### src/rtl/sram_ctrl_pkg.sv
// Shared types, default timing and sizing helpers for the SRAM array sequencer.
// Default pulse and gap widths assume a 1 GHz clk and 10 ns wordline/recovery windows.
package sram_ctrl_pkg;

    typedef enum logic [1:0] {
        IDLE    = 2'd0,
        SETUP   = 2'd1,
        PULSE   = 2'd2,
        RECOVER = 2'd3
    } state_e;

    typedef enum logic {
        OP_RD = 1'b0,
        OP_WR = 1'b1
    } op_e;

    localparam int CLK_PERIOD_PS     = 1000;
    localparam int WL_PULSE_PS       = 10000;
    localparam int GAP_PS            = 10000;
    localparam int DEF_SETUP_CYCLES  = 1;
    localparam int DEF_WL_CYCLES     = WL_PULSE_PS / CLK_PERIOD_PS;
    localparam int DEF_SENSE_CYCLES  = 2;
    localparam int DEF_GAP_CYCLES    = GAP_PS / CLK_PERIOD_PS;

    function automatic int max3(input int a, input int b, input int c);
        int m;
        m = (a > b) ? a : b;
        return (m > c) ? m : c;
    endfunction

    // Bits needed to hold values 0..n-1, never less than one.
    function automatic int bits_for(input int n);
        return (n > 2) ? $clog2(n) : 1;
    endfunction

endpackage

### src/rtl/sram_row_decoder.sv
// Combinational row decoder: one-hot wordline select plus an in-range flag
// for arrays whose DEPTH need not be a power of two.
module sram_row_decoder
    import sram_ctrl_pkg::*;
#(
    parameter int DEPTH = 16,
    parameter int AW    = 4
)(
    input  logic [AW-1:0]    i_addr,
    input  logic             i_en,
    output logic [DEPTH-1:0] o_onehot,
    output logic             o_in_range
);

    logic [DEPTH-1:0] w_hit;

    // Address match per row; addresses at or above DEPTH hit nothing.
    always_comb begin
        w_hit = '0;
        for (int i = 0; i < DEPTH; i++) begin
            w_hit[i] = (i_addr == AW'(i));
        end
    end

    assign o_in_range = |w_hit;
    assign o_onehot   = i_en ? w_hit : '0;

endmodule

### src/rtl/sram_array_ctrl.sv
// Request sequencer for a DEPTH x WIDTH mixed-signal SRAM array: turns one
// valid/ready word request into timed setup, wordline pulse and recovery phases.
module sram_array_ctrl
    import sram_ctrl_pkg::*;
#(
    parameter int WIDTH        = 8,
    parameter int DEPTH        = 16,
    parameter int SETUP_CYCLES = DEF_SETUP_CYCLES,
    parameter int WL_CYCLES    = DEF_WL_CYCLES,
    parameter int SENSE_CYCLES = DEF_SENSE_CYCLES,
    parameter int GAP_CYCLES   = DEF_GAP_CYCLES,
    localparam int AW          = (DEPTH > 1) ? $clog2(DEPTH) : 1
)(
    input  logic             clk,
    input  logic             rst_n,
    input  logic             req_valid,
    output logic             req_ready,
    input  logic             req_we,
    input  logic [AW-1:0]    req_addr,
    input  logic [WIDTH-1:0] req_wdata,
    input  logic [WIDTH-1:0] req_wmask,
    output logic             rsp_valid,
    output logic             rsp_err,
    output logic [WIDTH-1:0] rsp_rdata,
    output logic [DEPTH-1:0] row_wr,
    output logic [DEPTH-1:0] row_rd,
    output logic [WIDTH-1:0] wd_en,
    output logic [WIDTH-1:0] wd_data,
    output logic             sa_en,
    input  logic [WIDTH-1:0] sa_out
);

    localparam int CW = bits_for(max3(SETUP_CYCLES, WL_CYCLES, GAP_CYCLES) + 1);
    localparam logic [CW-1:0] SETUP_LD = CW'(SETUP_CYCLES - 1);
    localparam logic [CW-1:0] WL_LD    = CW'(WL_CYCLES - 1);
    localparam logic [CW-1:0] GAP_LD   = CW'(GAP_CYCLES - 1);
    localparam logic [CW-1:0] SENSE_TH = CW'(SENSE_CYCLES);

    state_e           r_state, w_state_nxt;
    logic [CW-1:0]    r_cnt, w_cnt_nxt;
    logic             w_acc;
    op_e              r_op;
    logic [AW-1:0]    r_addr, w_addr;
    logic [WIDTH-1:0] r_wdata, r_wmask, w_wdata, w_wmask;
    logic             w_we, w_in_range, w_done, w_drive;
    logic [DEPTH-1:0] w_onehot;

    logic             r_req_ready, r_rsp_valid, r_rsp_err, r_sa_en;
    logic [WIDTH-1:0] r_rsp_rdata, r_wd_en, r_wd_data;
    logic [DEPTH-1:0] r_row_wr, r_row_rd;

    // In IDLE the live request feeds the decoder so the first SETUP cycle is already qualified.
    always_comb begin
        if (r_state == IDLE) begin
            w_we    = req_we;
            w_addr  = req_addr;
            w_wdata = req_wdata;
            w_wmask = req_wmask;
        end else begin
            w_we    = (r_op == OP_WR);
            w_addr  = r_addr;
            w_wdata = r_wdata;
            w_wmask = r_wmask;
        end
    end

    sram_row_decoder #(
        .DEPTH (DEPTH),
        .AW    (AW)
    ) u_row_dec (
        .i_addr     (w_addr),
        .i_en       (w_state_nxt == PULSE),
        .o_onehot   (w_onehot),
        .o_in_range (w_in_range)
    );

    // Next state; the phase counter reloads on every state entry and counts down to zero.
    always_comb begin
        w_state_nxt = r_state;
        w_cnt_nxt   = r_cnt;
        w_acc       = 1'b0;
        case (r_state)
            IDLE: begin
                if (req_valid) begin
                    w_acc       = 1'b1;
                    w_state_nxt = SETUP;
                    w_cnt_nxt   = SETUP_LD;
                end else begin
                    w_cnt_nxt   = '0;
                end
            end
            SETUP: begin
                if (r_cnt == '0) begin
                    w_state_nxt = PULSE;
                    w_cnt_nxt   = WL_LD;
                end else begin
                    w_cnt_nxt   = r_cnt - CW'(1);
                end
            end
            PULSE: begin
                if (r_cnt == '0) begin
                    w_state_nxt = RECOVER;
                    w_cnt_nxt   = GAP_LD;
                end else begin
                    w_cnt_nxt   = r_cnt - CW'(1);
                end
            end
            RECOVER: begin
                if (r_cnt == '0) begin
                    w_state_nxt = IDLE;
                    w_cnt_nxt   = '0;
                end else begin
                    w_cnt_nxt   = r_cnt - CW'(1);
                end
            end
            default: begin
                w_state_nxt = IDLE;
                w_cnt_nxt   = '0;
            end
        endcase
    end

    assign w_drive = ((w_state_nxt == SETUP) || (w_state_nxt == PULSE)) && w_we && w_in_range;
    assign w_done  = (r_state == PULSE) && (w_state_nxt == RECOVER);

    // FSM state, phase counter and the request captured at acceptance.
    always_ff @(posedge clk or negedge rst_n) begin
        if (!rst_n) begin
            r_state <= IDLE;
            r_cnt   <= '0;
            r_op    <= OP_RD;
            r_addr  <= '0;
            r_wdata <= '0;
            r_wmask <= '0;
        end else begin
            r_state <= w_state_nxt;
            r_cnt   <= w_cnt_nxt;
            if (w_acc) begin
                r_op    <= req_we ? OP_WR : OP_RD;
                r_addr  <= req_addr;
                r_wdata <= req_wdata;
                r_wmask <= req_wmask;
            end else begin
                r_op    <= r_op;
                r_addr  <= r_addr;
                r_wdata <= r_wdata;
                r_wmask <= r_wmask;
            end
        end
    end

    // Array-facing and response outputs, registered from the next-state view.
    always_ff @(posedge clk or negedge rst_n) begin
        if (!rst_n) begin
            r_req_ready <= 1'b1;
            r_rsp_valid <= 1'b0;
            r_rsp_err   <= 1'b0;
            r_rsp_rdata <= '0;
            r_row_wr    <= '0;
            r_row_rd    <= '0;
            r_wd_en     <= '0;
            r_wd_data   <= '0;
            r_sa_en     <= 1'b0;
        end else begin
            r_req_ready <= (w_state_nxt == IDLE);
            r_rsp_valid <= w_done;
            r_rsp_err   <= w_done && !w_in_range;
            r_rsp_rdata <= (w_done && !w_we && w_in_range) ? sa_out : r_rsp_rdata;
            r_row_wr    <= w_we ? w_onehot : '0;
            r_row_rd    <= w_we ? '0 : w_onehot;
            r_wd_en     <= w_drive ? w_wmask : '0;
            r_wd_data   <= w_drive ? w_wdata : '0;
            r_sa_en     <= (w_state_nxt == PULSE) && !w_we && w_in_range && (w_cnt_nxt < SENSE_TH);
        end
    end

    assign req_ready = r_req_ready;
    assign rsp_valid = r_rsp_valid;
    assign rsp_err   = r_rsp_err;
    assign rsp_rdata = r_rsp_rdata;
    assign row_wr    = r_row_wr;
    assign row_rd    = r_row_rd;
    assign wd_en     = r_wd_en;
    assign wd_data   = r_wd_data;
    assign sa_en     = r_sa_en;

endmodule

### config.mk
export PLATFORM = asap7
export DESIGN_NAME = sram_array_ctrl
export DESIGN_NICKNAME = d
export VERILOG_FILES = /design/src/rtl/sram_ctrl_pkg.sv /design/src/rtl/sram_row_decoder.sv /design/src/rtl/sram_array_ctrl.sv
export SDC_FILE = /design/constraint.sdc
export NUM_CORES = 1
export LEC_CHECK = 0
export BUFFER_PORTS_ARGS = -buffer_cell BUFx4_ASAP7_75t_R
export CORE_MARGIN = 1
export CORE_UTILIZATION = 55
export CORNER = BC
export DETAILED_ROUTE_END_ITERATION = 10
export PLACE_DENSITY = 0.86
export SYNTH_ARGS = -nofsm -noshare
export SYNTH_HDL_FRONTEND = slang
export SYNTH_SLANG_ARGS = --single-unit
### constraint.sdc
# times in ps, capacitances in fF
create_clock -name clk -period 210 [get_ports clk]
set_input_delay 42 -clock clk [delete_from_list [all_inputs] [get_ports clk]]
set_output_delay 42 -clock clk [all_outputs]
set_load 2 [all_outputs]
# Word-level counts from Yosys, hierarchy flattened

Cells that the tools add are included.

Magnitude comparators: 1
Mux-type cells: 20
Equal/unequal tests: 21
Reductions and logical operators: 18
Add/sub/neg operators: 1

Operators by type and width:

| kind                                                                 | number |
|---|---|
| 16-bit 2-to-1 mux                                                    | 3 |
| 4-bit == test, second input constant                                 | 8 |
| 8-bit 2-to-1 mux                                                     | 4 |
| 4-bit by 3-bit == test with 1-bit output, second input constant      | 4 |
| 16-bit OR reduction                                                  | 1 |
| 4-bit 2-to-1 mux                                                     | 3 |
| 4-bit one-hot mux with 3 select lines                                | 1 |
| 1-bit logical AND                                                    | 9 |
| 2-bit == test, second input constant                                 | 4 |
| 4-bit by 2-bit == test with 1-bit output, second input constant      | 2 |
| 4-bit logical NOT                                                    | 2 |
| 2-bit 2-to-1 mux                                                     | 4 |
| 2-bit one-hot mux with 4 select lines                                | 1 |
| 2-bit by 1-bit == test with 1-bit output, second input constant      | 2 |
| 4-bit by 1-bit == test with 1-bit output, second input constant      | 1 |
| 2-bit logical NOT                                                    | 2 |
| 4-bit by 2-bit < comparator with 1-bit output, second input constant | 1 |
| 1-bit 2-to-1 mux                                                     | 4 |
| 4-bit by 1-bit subtractor with 4-bit output, second input constant   | 1 |
| 1-bit logical NOT                                                    | 2 |
| 2-bit OR reduction                                                   | 1 |
| 1-bit logical OR                                                     | 1 |

Bits of input ports: 32
Output and inout bits: 60
Bits in registers: 87

# Logic depth before layout (Yosys ltp)

Gate-level depths: netlist of run 1.

Depth after elaboration: 8
Depth in mapped cells: 6
Depth with buffers taken out: 4

# Cells and area by module

From an unflattened synthesis of run 1, not the netlist that was laid out.

Cells, all modules: 365
Area, all modules: 56.206 um2

By module, submodules not included:

| module           | cells each | seq. area each (um2) | area each (um2) | instances |
|---|---|---|---|---|
| sram_array_ctrl  | 338        | 32.980               | 53.377          | 1 |
| sram_row_decoder | 27         | 0.000                | 2.829           | 1 |

# Worst setup path after synthesis of run 1

Ideal clock, no wire load.

Path kind: register to register
From: register r_cnt[0]
To: register r_row_rd[0] (netlist: row_rd[0])
Path slack: 34.1 ps
Stages on the path, launching flop included: 6
Clock period less this slack: 175.9 ps
Data arrival time: 161.3 ps
Data required time: 195.4 ps
Cell sequence: DFFASRHQNx1 > AND4x2 > AND3x4 > OA211x2 > BUFx3 > AND2x2

Word-level cells in the longest chain between the ends: 6
Elaborated cells on any way between the ends: 8

Ends and longest elaborated chain:

| what                                       | line                                                                  | RTL |
|---|---|---|
| start: declaration                         | sram_array_ctrl.sv:40                                                 | `logic [CW-1:0] r_cnt, w_cnt_nxt;` |
| start signal: assignment                   | sram_array_ctrl.sv:137                                                | `r_cnt <= w_cnt_nxt;` |
| 4-bit logical NOT (*)                      | sram_array_ctrl.sv:93, sram_array_ctrl.sv:101, sram_array_ctrl.sv:109 |  |
| 2-bit 2-to-1 mux, on equally long branches | sram_array_ctrl.sv:109, sram_array_ctrl.sv:93, sram_array_ctrl.sv:101 |  |
| 2-bit one-hot mux with 4 select lines (*)  | sram_array_ctrl.sv:82                                                 | `case (r_state)` |
| 2-bit == test (*)                          | sram_array_ctrl.sv:72                                                 | `.i_en (w_state_nxt == PULSE),` |
| 16-bit 2-to-1 mux (*)                      | sram_row_decoder.sv:26                                                | `assign o_onehot = i_en ? w_hit : '0;` |
| 16-bit 2-to-1 mux (*)                      | sram_array_ctrl.sv:170                                                | `r_row_rd <= w_we ? '0 : w_onehot;` |
| end signal: assignment                     | sram_array_ctrl.sv:170                                                |  |
| end: declaration                           | sram_array_ctrl.sv:50                                                 | `logic [DEPTH-1:0] r_row_wr, r_row_rd;` |

Every way passes the cells marked *; elsewhere a longest branch is shown, timed or not.
A chain may end at the register's enable or synchronous reset.

# Worst setup path after layout of run 1

From: register r_state[0]
To: register r_sa_en (netlist: sa_en)

Word-level cells in the longest chain between the ends: 6
Elaborated cells on any way between the ends: 36

Ends and longest elaborated chain:

| what                                                                                                  | line                   | RTL |
|---|---|---|
| start: declaration                                                                                    | sram_array_ctrl.sv:39  | `state_e r_state, w_state_nxt;` |
| start signal: assignment                                                                              | sram_array_ctrl.sv:136 | `r_state <= w_state_nxt;` |
| parallel branches: the longest is 5 deep, another holds 4-bit by 2-bit < comparator with 1-bit output | --                     |  |
| 1-bit logical AND (*)                                                                                 | sram_array_ctrl.sv:173 | `r_sa_en <= (w_state_nxt == PULSE) && !w_we && w_in_range && (w_cnt_nxt < SENSE_TH);` |
| end signal: assignment                                                                                | sram_array_ctrl.sv:173 |  |
| end: declaration                                                                                      | sram_array_ctrl.sv:48  | `logic r_req_ready, r_rsp_valid, r_rsp_err, r_sa_en;` |

Mark *: on every way between the ends.

==> results.txt, run 1 <==
WL M4: 107 um
Die H: 12.0 um
Simple-Gate Fraction of Synth Area: 18.0%
Slew headroom: 68.7%
Area Growth Syn to Fin: 28.6%
Vias: 3533
Yosys warns: 1
Register area share after synthesis: 59.1%
Worst Path Max Fanout: 23
Final net count: 568
Slew Viols, Final: 0
M3 wire len: 449 um
Num CTS Buffers: 9
CTS clk-pin slew, worst paths: 34 ps
Die area: 144 um2
Final setup vio count: 0
Iteration-0 DRC count of the detailed router: 128
Fmax achieved: 5130 MHz
Global-route wire length before repair: 1.55 mm
Initial core utilization: 56.8%
Largest net degree at the start of global routing: 49
Adder-Cell Fraction of Synth Area: 0%
Final Hold Viols: 0
Post-Syn Area: 55.2 um2
Post-synth cell types: 29
H-tree lvl count: 3
Final worst slack: 15.1 ps
Row cnt: 36
Setup crit end kind: flip-flop
Tot GR Track Use: 8.01%
Buf+Inv Stages, Crit Path: 1
CP max-delay cell: DFFASRHQNx1
Fin crit share: 92.8%
Routed length on M2: 313 um
Post-synthesis xor/xnor area fraction: 0.291%
Num ports: 92
Post-CTS sizing: 0
Hold Path Class: input port to flip-flop
Critical path's top delay family: simple AND/OR/NAND/NOR gates
Core Region: 97.1 um2
Cell Pwr Density: 32500 nW/um2
Clock latency on the worst-skew pair: 49 ps
Placer Congestion: 0.579
Drt drc: 0
Avg Cell Area, Syn: 0.154 um2
Critical path class: flip-flop to flip-flop
Largest family of logic cells by synthesized area: simple AND/OR/NAND/NOR gates
Ys async rst share: 100%
Peak VDD IR: 11.1 mV
Beginning of the worst hold path: req_wdata[4]
Outcome: finished, final reports clean
Hold_ws: 7.38 ps
Worst Path Required: 244 ps
Clk_skew: 5.22 ps
Final min period: 195 ps
Commonest non-fill, non-tap cell in the layout: BUFx4
Post-route ant nets: 0
# diodes: 0
Synthesized flop and latch total: 86
CTS tree: built
Final instance area: 71.0 um2
Critical path's largest stage delay: 60 ps
Cells along the critical path: NAND2x1 -> BUFx3 -> NAND3x1 -> AND4x1
TNS Setup: 0 ps
Compound-cell area share of the yosys netlist: 12.9%
Root Buffer: BUFx2
CP startpoint: r_state[0]$_DFF_PN0_
Drt wl/cell: 1.48 um
Cell count along the critical path: 4
Hold Crit Depth: 2
Die W: 12.0 um
Commonest cells after routing, fill and taps aside: BUFx4 (90), DFFASRHQNx1 (86), TIEHIx1 (86)
Mapped Cells: 359
Via density per instance: 5.76
Predominant post-synthesis flop cell: DFFASRHQNx1
Sink Count: 86
Final wirelength: 910 um
Pre-antenna DRT Iters: 4
Worst-margin pin slew: 100 ps
Critical path launch point type: flip-flop
Number of post-CTS setup repair buffers: 0
Leakage power figure: 33.3 nW
Pre-CTS WS: 26.8 ps
Share of cells above drive strength 1: 37.0%
CP Data Arrival Time: 229 ps
RSZ-0062 raised after global routing: false
Reg2reg path depth: 4
Cell Area, Placed: 69.1 um2
Hpwl dp: 708 um
Vias in the first global route: 3487
Max cap viols: 0
Global route total overflow: 0
Port Buffers: 90
Clock buffer depth: 2
R2r startpoint: r_state[0]$_DFF_PN0_
where the power goes:
group          internal, mW  switching [mW]  leakage (nW)
Sequential            0.763           0.157          9.21
Combinational         0.562           0.490          23.1
Clock                 0.105           0.228          1.03
flip-flops by register name, indices dropped and copies added (netlist names), 2 cells and up:
name       cells
r_wdata        8
r_state        2
r_addr         4
rsp_rdata      8
r_cnt          4
row_rd        16
r_wmask        8
row_wr        16
wd_en          8
wd_data        8
synthesized netlist by cell type, types with 2 or more instances:
library cell,number,area [um2]
AO21x1,25,2.19
BUFx2,5,0.365
NAND2x1,27,2.36
OAI21x1,3,0.350
OA211x2,21,2.45
AND4x2,2,0.233
AND2x4,2,0.292
OA21x2,18,1.84
INVx1,74,3.24
DFFASRHQNx1,86,32.6
AND4x1,3,0.306
BUFx4f,2,0.233
NOR2x1,22,1.92
OR2x2,2,0.175
AND3x1,9,0.787
BUFx3,5,0.437
AND2x2,35,3.06
BUFx6f,7,1.02
final cells by class:
class,count,area (um2)
sequential,86,32.6
fill,509,26.1
multi-input combinational,178,17.2
timing repair buffer,100,10.2
tie,87,3.81
inverter,74,3.24
tap,72,2.10
clock inverter,6,1.04
clock buffer,10,0.831
per-stage QoR:
stage	total power, mW	std cells	util, %
floorplan	1.75	444	-
global placement	1.97	596	71.1
detailed placement	1.99	596	71.1
CTS	2.31	612	73.0
global route	2.39	613	73.1
finish	2.30	613	73.1
cells by family after synthesis:
family | after synthesis
and+or+nand+nor | 108
buffers and inverters | 93
DFF | 86
AOI/OAI and AO/OA | 69
other | 2
xor gates and xnor gates | 1
worst paths after layout:
kind	end	slack, ps
worst max-delay path	sa_en$_DFF_PN0_	15
worst min-delay path	r_wdata[4]$_DFFE_PN0P_	7
worst max register to register	sa_en$_DFF_PN0_	15
worst min register to register	rsp_rdata[4]$_DFFE_PN0P_	50
max in group asynchronous	r_cnt[1]$_DFF_PN0_	138
min in group asynchronous	row_wr[12]$_DFF_PN0_	13
routing by layer:
layer | vias up | share of wire, % | global-route usage [%]
M1 | 1371 | - | -
M4 | 45 | 12 | 2.80
M7 | - | 0 | 0
M2 | 1873 | 34 | 17.6
M3 | 244 | 49 | 16.0
M6 | 0 | 0 | 0
M5 | 0 | 4.3 | 3.17
worst reg2reg max path: stages, from the launching register on:
cell         delay (ps)
DFFASRHQNx1          60
NAND2x1              27
BUFx3                35
NAND3x1              36
AND4x1               24
repair_timing:
action                                  CTS  global route
endpoints found under the setup margin    0             0
endpoints found under the hold margin     0             6
hold buffers                              0             1
(Power assumes the default switching activity.)
==> run 2, diff against run 1 <==
--- a/config.mk
+++ b/config.mk
@@ -13,4 +13,6 @@
 export PLACE_DENSITY = 0.86
 export SYNTH_ARGS = -nofsm -noshare
 export SYNTH_HDL_FRONTEND = slang
+export SYNTH_HIERARCHICAL = 1
+export SYNTH_MINIMUM_KEEP_SIZE = 0
 export SYNTH_SLANG_ARGS = --single-unit
==> results.txt, run 2 <==
Outcome: finished, final reports clean
RSZ-0062 raised after global routing: false
Iteration-0 DRC count of the detailed router: 85
Beginning of the worst hold path: req_wdata[6]
Die area: 147 um2
Row cnt: 37
Share of cells above drive strength 1: 36.6%
CP max-delay cell: DFFASRHQNx1
Worst-margin pin slew: 103 ps
Slew Viols, Final: 0
Drt wl/cell: 1.53 um
Pre-antenna DRT Iters: 3
Yosys top cell by area: DFFASRHQNx1
Cells along the critical path: AND4x1 -> BUFx3 -> NOR3x2 -> AO21x2 -> AND3x2 -> AND3x1 -> AND2x2
Hpwl dp: 728 um
Clock latency on the worst-skew pair: 48 ps
CP startpoint: r_cnt[3]$_DFF_PN0_
Critical path's top delay family: simple AND/OR/NAND/NOR gates
CTS tree: built
Setup crit end kind: flip-flop
Commonest cells after routing, fill and taps aside: BUFx4 (91), TIEHIx1 (88), DFFASRHQNx1 (87)
Top-count cell post-synth: DFFASRHQNx1
Worst Path Required: 244 ps
Vias in the first global route: 3599
Clock buffer depth: 2
Final min period: 199 ps
Final Hold Viols: 0
Initial core utilization: 56.0%
Slew headroom: 67.9%
CTS clk-pin slew, worst paths: 30 ps
Final wirelength: 967 um
Final setup vio count: 0
Pwr Total: 2.38 mW
R2r startpoint: r_cnt[3]$_DFF_PN0_
Top-area cell type share of the netlist area: 58.7%
Core Region: 100 um2
Mapped Cells: 365
Critical path launch point type: flip-flop
Clk_skew: 4.84 ps
Num CTS Buffers: 9
Global route total overflow: 0
Cell Pwr Density: 32500 nW/um2
Leakage power figure: 35.3 nW
Max cap viols: 0
Num ports: 92
Via density per instance: 5.91
Synth area leaders: DFFASRHQNx1 (59%), AND2x2 (5.6%), AO21x1 (5.3%), INVx1 (5.3%), NOR2x1 (5.1%)
CP Data Arrival Time: 234 ps
Hold Path Class: input port to flip-flop
Predominant post-synthesis flop cell: DFFASRHQNx1
FILL cells: 512
Global-route wire length before repair: 1.63 mm
# diodes: 0
Peak VDD IR: 9.88 mV
Ys async rst share: 100%
Root Buffer: BUFx2
Die H: 12.1 um
Post-synth cell types: 32
Avg Cell Area, Syn: 0.154 um2
Critical path's largest stage delay: 47 ps
Drt drc: 0
Largest net degree at the start of global routing: 48
Buf+Inv Stages, Crit Path: 1
Area Growth Syn to Fin: 30.4%
Final net count: 587
Post-Syn Area: 56.2 um2
Top cells by count, synth: DFFASRHQNx1 (87), INVx1 (68), AND2x2 (36)
Yosys warns: 33
H-tree lvl count: 3
Fmax achieved: 5020 MHz
Synthesized flop and latch total: 87
Commonest non-fill, non-tap cell in the layout: BUFx4
Vias: 3745
Fin crit share: 94.9%
Placer Congestion: 0.557
Port Buffers: 91
Die W: 12.1 um
Register area share after synthesis: 58.7%
TNS Setup: 0 ps
Worst Path Max Fanout: 9
Tot GR Track Use: 8.39%
Critical path class: flip-flop to flip-flop
Post-route ant nets: 0
Sink Count: 87
## run 2: changes by cell type in the layout (fill, tap and decap cells not counted), moves of 4 or more
cell,delta
AO21x1,+6
BUFx3,+10
NAND2x1,-5
OA21x2,-13
INVx1,-6
NOR2x1,+11
AND5x1,+10
AO21x2,+4
## run 2: cells by family after synthesis
| logic type | synth area share (%) |
|---|---|
| simple gates | 20.4 |
| other cells | 0.156 |
| buf+inv | 9.18 |
| xor+xnor | 0.285 |
| compound gates | 11.3 |
| flops | 58.7 |
## run 2: final timing paths
check | to | slack, ps | depth (start not counted)
min in group asynchronous | row_wr[13]$_DFF_PN0_ | 12 | 2
min reg2reg | rsp_rdata[7]$_DFFE_PN0P_ | 50 | 2
max | row_wr[15]$_DFF_PN0_ | 11 | 7
min | r_wdata[6]$_DFFE_PN0P_ | 9 | 2
max reg2reg | row_wr[15]$_DFF_PN0_ | 11 | 7
max in group asynchronous | row_wr[15]$_DFF_PN0_ | 129 | 3
## run 2: worst register-to-register path: cells and delay by family (launching register included)
family                 cells  stage delay (ps)
AND/OR/NAND/NOR            5               96
AO/OA/AOI/OAI              1               22
flip-flops                 1               47
buffers and inverters      1               20
## run 2: power breakdown
part | leakage, nW | internal [mW] | total [mW] | switching (mW)
Clock | 1.36 | 0.190 | 0.390 | 0.200
Combinational | 24.7 | 0.551 | 1.15 | 0.601
Sequential | 9.30 | 0.727 | 0.840 | 0.114
Total | 35.3 | 1.47 | 2.38 | 0.915
## run 2: through the flow
stage                     area (um2)  setup WS (ps)  hold WS, ps  cells  utilization, %
after floorplan                 60.0          0.659         16.2    451               -
after global placement          71.0           12.7         49.1    613            70.8
after detailed placement        71.0           9.82         49.5    613            70.8
after CTS                       72.8           3.39        0.995    629            72.5
after global routing            73.3           5.84         4.94    634            73.0
final                           73.3           10.6         8.51    634            73.0
## run 2: final cells by class
class	count	area, um2	area share, %
clock buffer	15	1.68	2.29
tie	88	3.85	5.25
inverter	72	3.25	4.44
tap	74	2.16	2.94
clock inverter	1	0.0729	0.0995
sequential	87	33.0	45.0
multi-input combinational	185	18.1	24.7
timing repair buffer	112	11.2	15.3
## run 2: timing repair
action / in CTS / in global routing
setup buffers: 0 / 3
hold buffers: 0 / 2
endpoints found under the hold margin: 0 / 11
gates resized for setup: 0 / 3
endpoints found under the setup margin: 0 / 22
## run 2: per-layer routing
layer	routed length, um	up-vias	share of wire, %	GRT usage [%]
M1	-	1433	-	-
M2	323	2011	33	17.8
M3	488	245	50	16.5
M4	106	56	11	3.76
M5	49	0	5.1	3.61
M6	0	0	0	0
M7	0	-	0	0
==> run 3, diff against run 2 <==
--- a/config.mk
+++ b/config.mk
@@ -9,8 +9,9 @@
 export CORE_MARGIN = 1
 export CORE_UTILIZATION = 55
 export CORNER = BC
+export CTS_CLUSTER_DIAMETER = 10
 export DETAILED_ROUTE_END_ITERATION = 10
-export PLACE_DENSITY = 0.86
+export PLACE_DENSITY_LB_ADDON = 0.25
 export SYNTH_ARGS = -nofsm -noshare
 export SYNTH_HDL_FRONTEND = slang
 export SYNTH_HIERARCHICAL = 1
==> results.txt, run 3 (synthesis gave the netlist of run 2 again) <==
Outcome: finished, final reports clean
Final wirelength: 932 um
Port Buffers: 91
Final Hold Viols: 0
Die W: 12.1 um
Global route total overflow: 0
Vias: 3677
Drt drc: 0
Num ports: 92
Drt wl/cell: 1.48 um
Fmax achieved: 4880 MHz
Via density per instance: 5.85
Pre-CTS WS: 8.24 ps
Row cnt: 37
Worst Path Required: 244 ps
Pre-antenna DRT Iters: 4
Slew headroom: 77.9%
Commonest non-fill, non-tap cell in the layout: BUFx4
WL M4: 82 um
Leakage power figure: 34.6 nW
Core Region: 100 um2
Worst-margin pin slew: 70.6 ps
Placer Congestion: 0.517
Final net count: 584
H-tree lvl count: 3
Vias in the first global route: 3590
Routed length on M2: 317 um
CTS clk-pin slew, worst paths: 28 ps
# diodes: 0
Clock buffer depth: 2
Slew Viols, Final: 0
Final setup vio count: 0
Clock latency on the worst-skew pair: 48 ps
Hold Path Class: input port to asynchronous set/reset pin
Cell Area, Placed: 71.0 um2
Number of post-CTS setup repair buffers: 0
RSZ-0062 raised after global routing: false
Setup crit end kind: flip-flop
Share of cells above drive strength 1: 36.0%
Area Growth Syn to Fin: 29.0%
Post-layout util: 72.2%
Largest net degree at the start of global routing: 37
Die area: 147 um2
Critical path launch point type: flip-flop
Worst Path Max Fanout: 13
CP Data Arrival Time: 239 ps
Num CTS Buffers: 9
Tot GR Track Use: 8.32%
Root Buffer: BUFx2
Final worst slack: 4.95 ps
Iteration-0 DRC count of the detailed router: 93
Cell Pwr Density: 31600 nW/um2
Initial core utilization: 56.0%
Fin crit share: 97.6%
Final instance area: 72.5 um2
CTS tree: built
Max cap viols: 0
Hpwl dp: 717 um
Hold_ws: 7.85 ps
Die H: 12.1 um
Post-route ant nets: 0
Peak VDD IR: 10.3 mV
Clk_skew: 4.67 ps
Sink Count: 87
Critical path class: flip-flop to flip-flop
Commonest cells after routing, fill and taps aside: BUFx4 (91), TIEHIx1 (88), DFFASRHQNx1 (87)
Global-route wire length before repair: 1.61 mm
Final min period: 205 ps
TNS Setup: 0 ps
M3 wire len: 485 um
[run 3: cell count changes in the layout (fill, tap and decap cells not counted), sizes merged]
cell	change
INV	-1
BUF	-4
[run 3: report_power, final]
part | switching [mW] | internal, mW
clock network | 0.189 | 0.139
logic | 0.593 | 0.531
registers | 0.111 | 0.727
total | 0.893 | 1.40
[run 3: area by class of cell]
| cell class | count | area, um2 |
|---|---|---|
| clock buffer | 14 | 1.34 |
| fill | 571 | 27.8 |
| inverter | 72 | 3.25 |
| tap | 74 | 2.16 |
| multi-input combinational | 185 | 18.0 |
| timing repair buffer | 109 | 10.9 |
| sequential | 87 | 33.0 |
| tie | 88 | 3.85 |
[run 3: worst paths after layout]
path,startpoint,endpoint,slack [ps],depth (start not counted)
max,r_state[0]$_DFF_PN0_,row_rd[13]$_DFF_PN0_,5,6
min,rst_n,r_wdata[2]$_DFFE_PN0P_,8,2
max reg2reg,r_state[0]$_DFF_PN0_,row_rd[13]$_DFF_PN0_,5,6
min reg2reg,rsp_rdata[7]$_DFFE_PN0P_,rsp_rdata[7]$_DFFE_PN0P_,50,2
max in group asynchronous,rst_n,row_rd[14]$_DFF_PN0_,138,3
min in group clk,req_wmask[3],r_wmask[3]$_DFFE_PN0P_,9,2
[run 3: what timing repair did]
action | 4_1_cts | 5_1_grt
setup endpoints to repair | 0 | 9
hold buffers | 0 | 2
resized for setup | 0 | 2
hold endpoints to repair | 0 | 12
[run 3: per-stage QoR]
step | instances | total power [mW]
final | 629 | 2.29
after global routing | 629 | 2.37
after CTS | 627 | 2.29
after detailed placement | 613 | 1.97
after global placement | 613 | 1.96
after floorplan | 451 | 1.75
[run 3: routing by layer]
metal,vias to the layer above,GRT usage [%],part of all wire (%)
M7,-,0,0
M6,0,0,0
M5,0,3.33,4.9
M4,55,3.57,8.8
M3,212,17.3,52
M2,1985,16.8,34
M1,1425,-,-
[run 3: worst max-delay path: stages, from the launching register on]
cell         delay, ps
DFFASRHQNx1         49
AND2x2              33
NOR2x1              11
AO21x1              28
INVx2               18
AND5x1              34
AND2x2              16
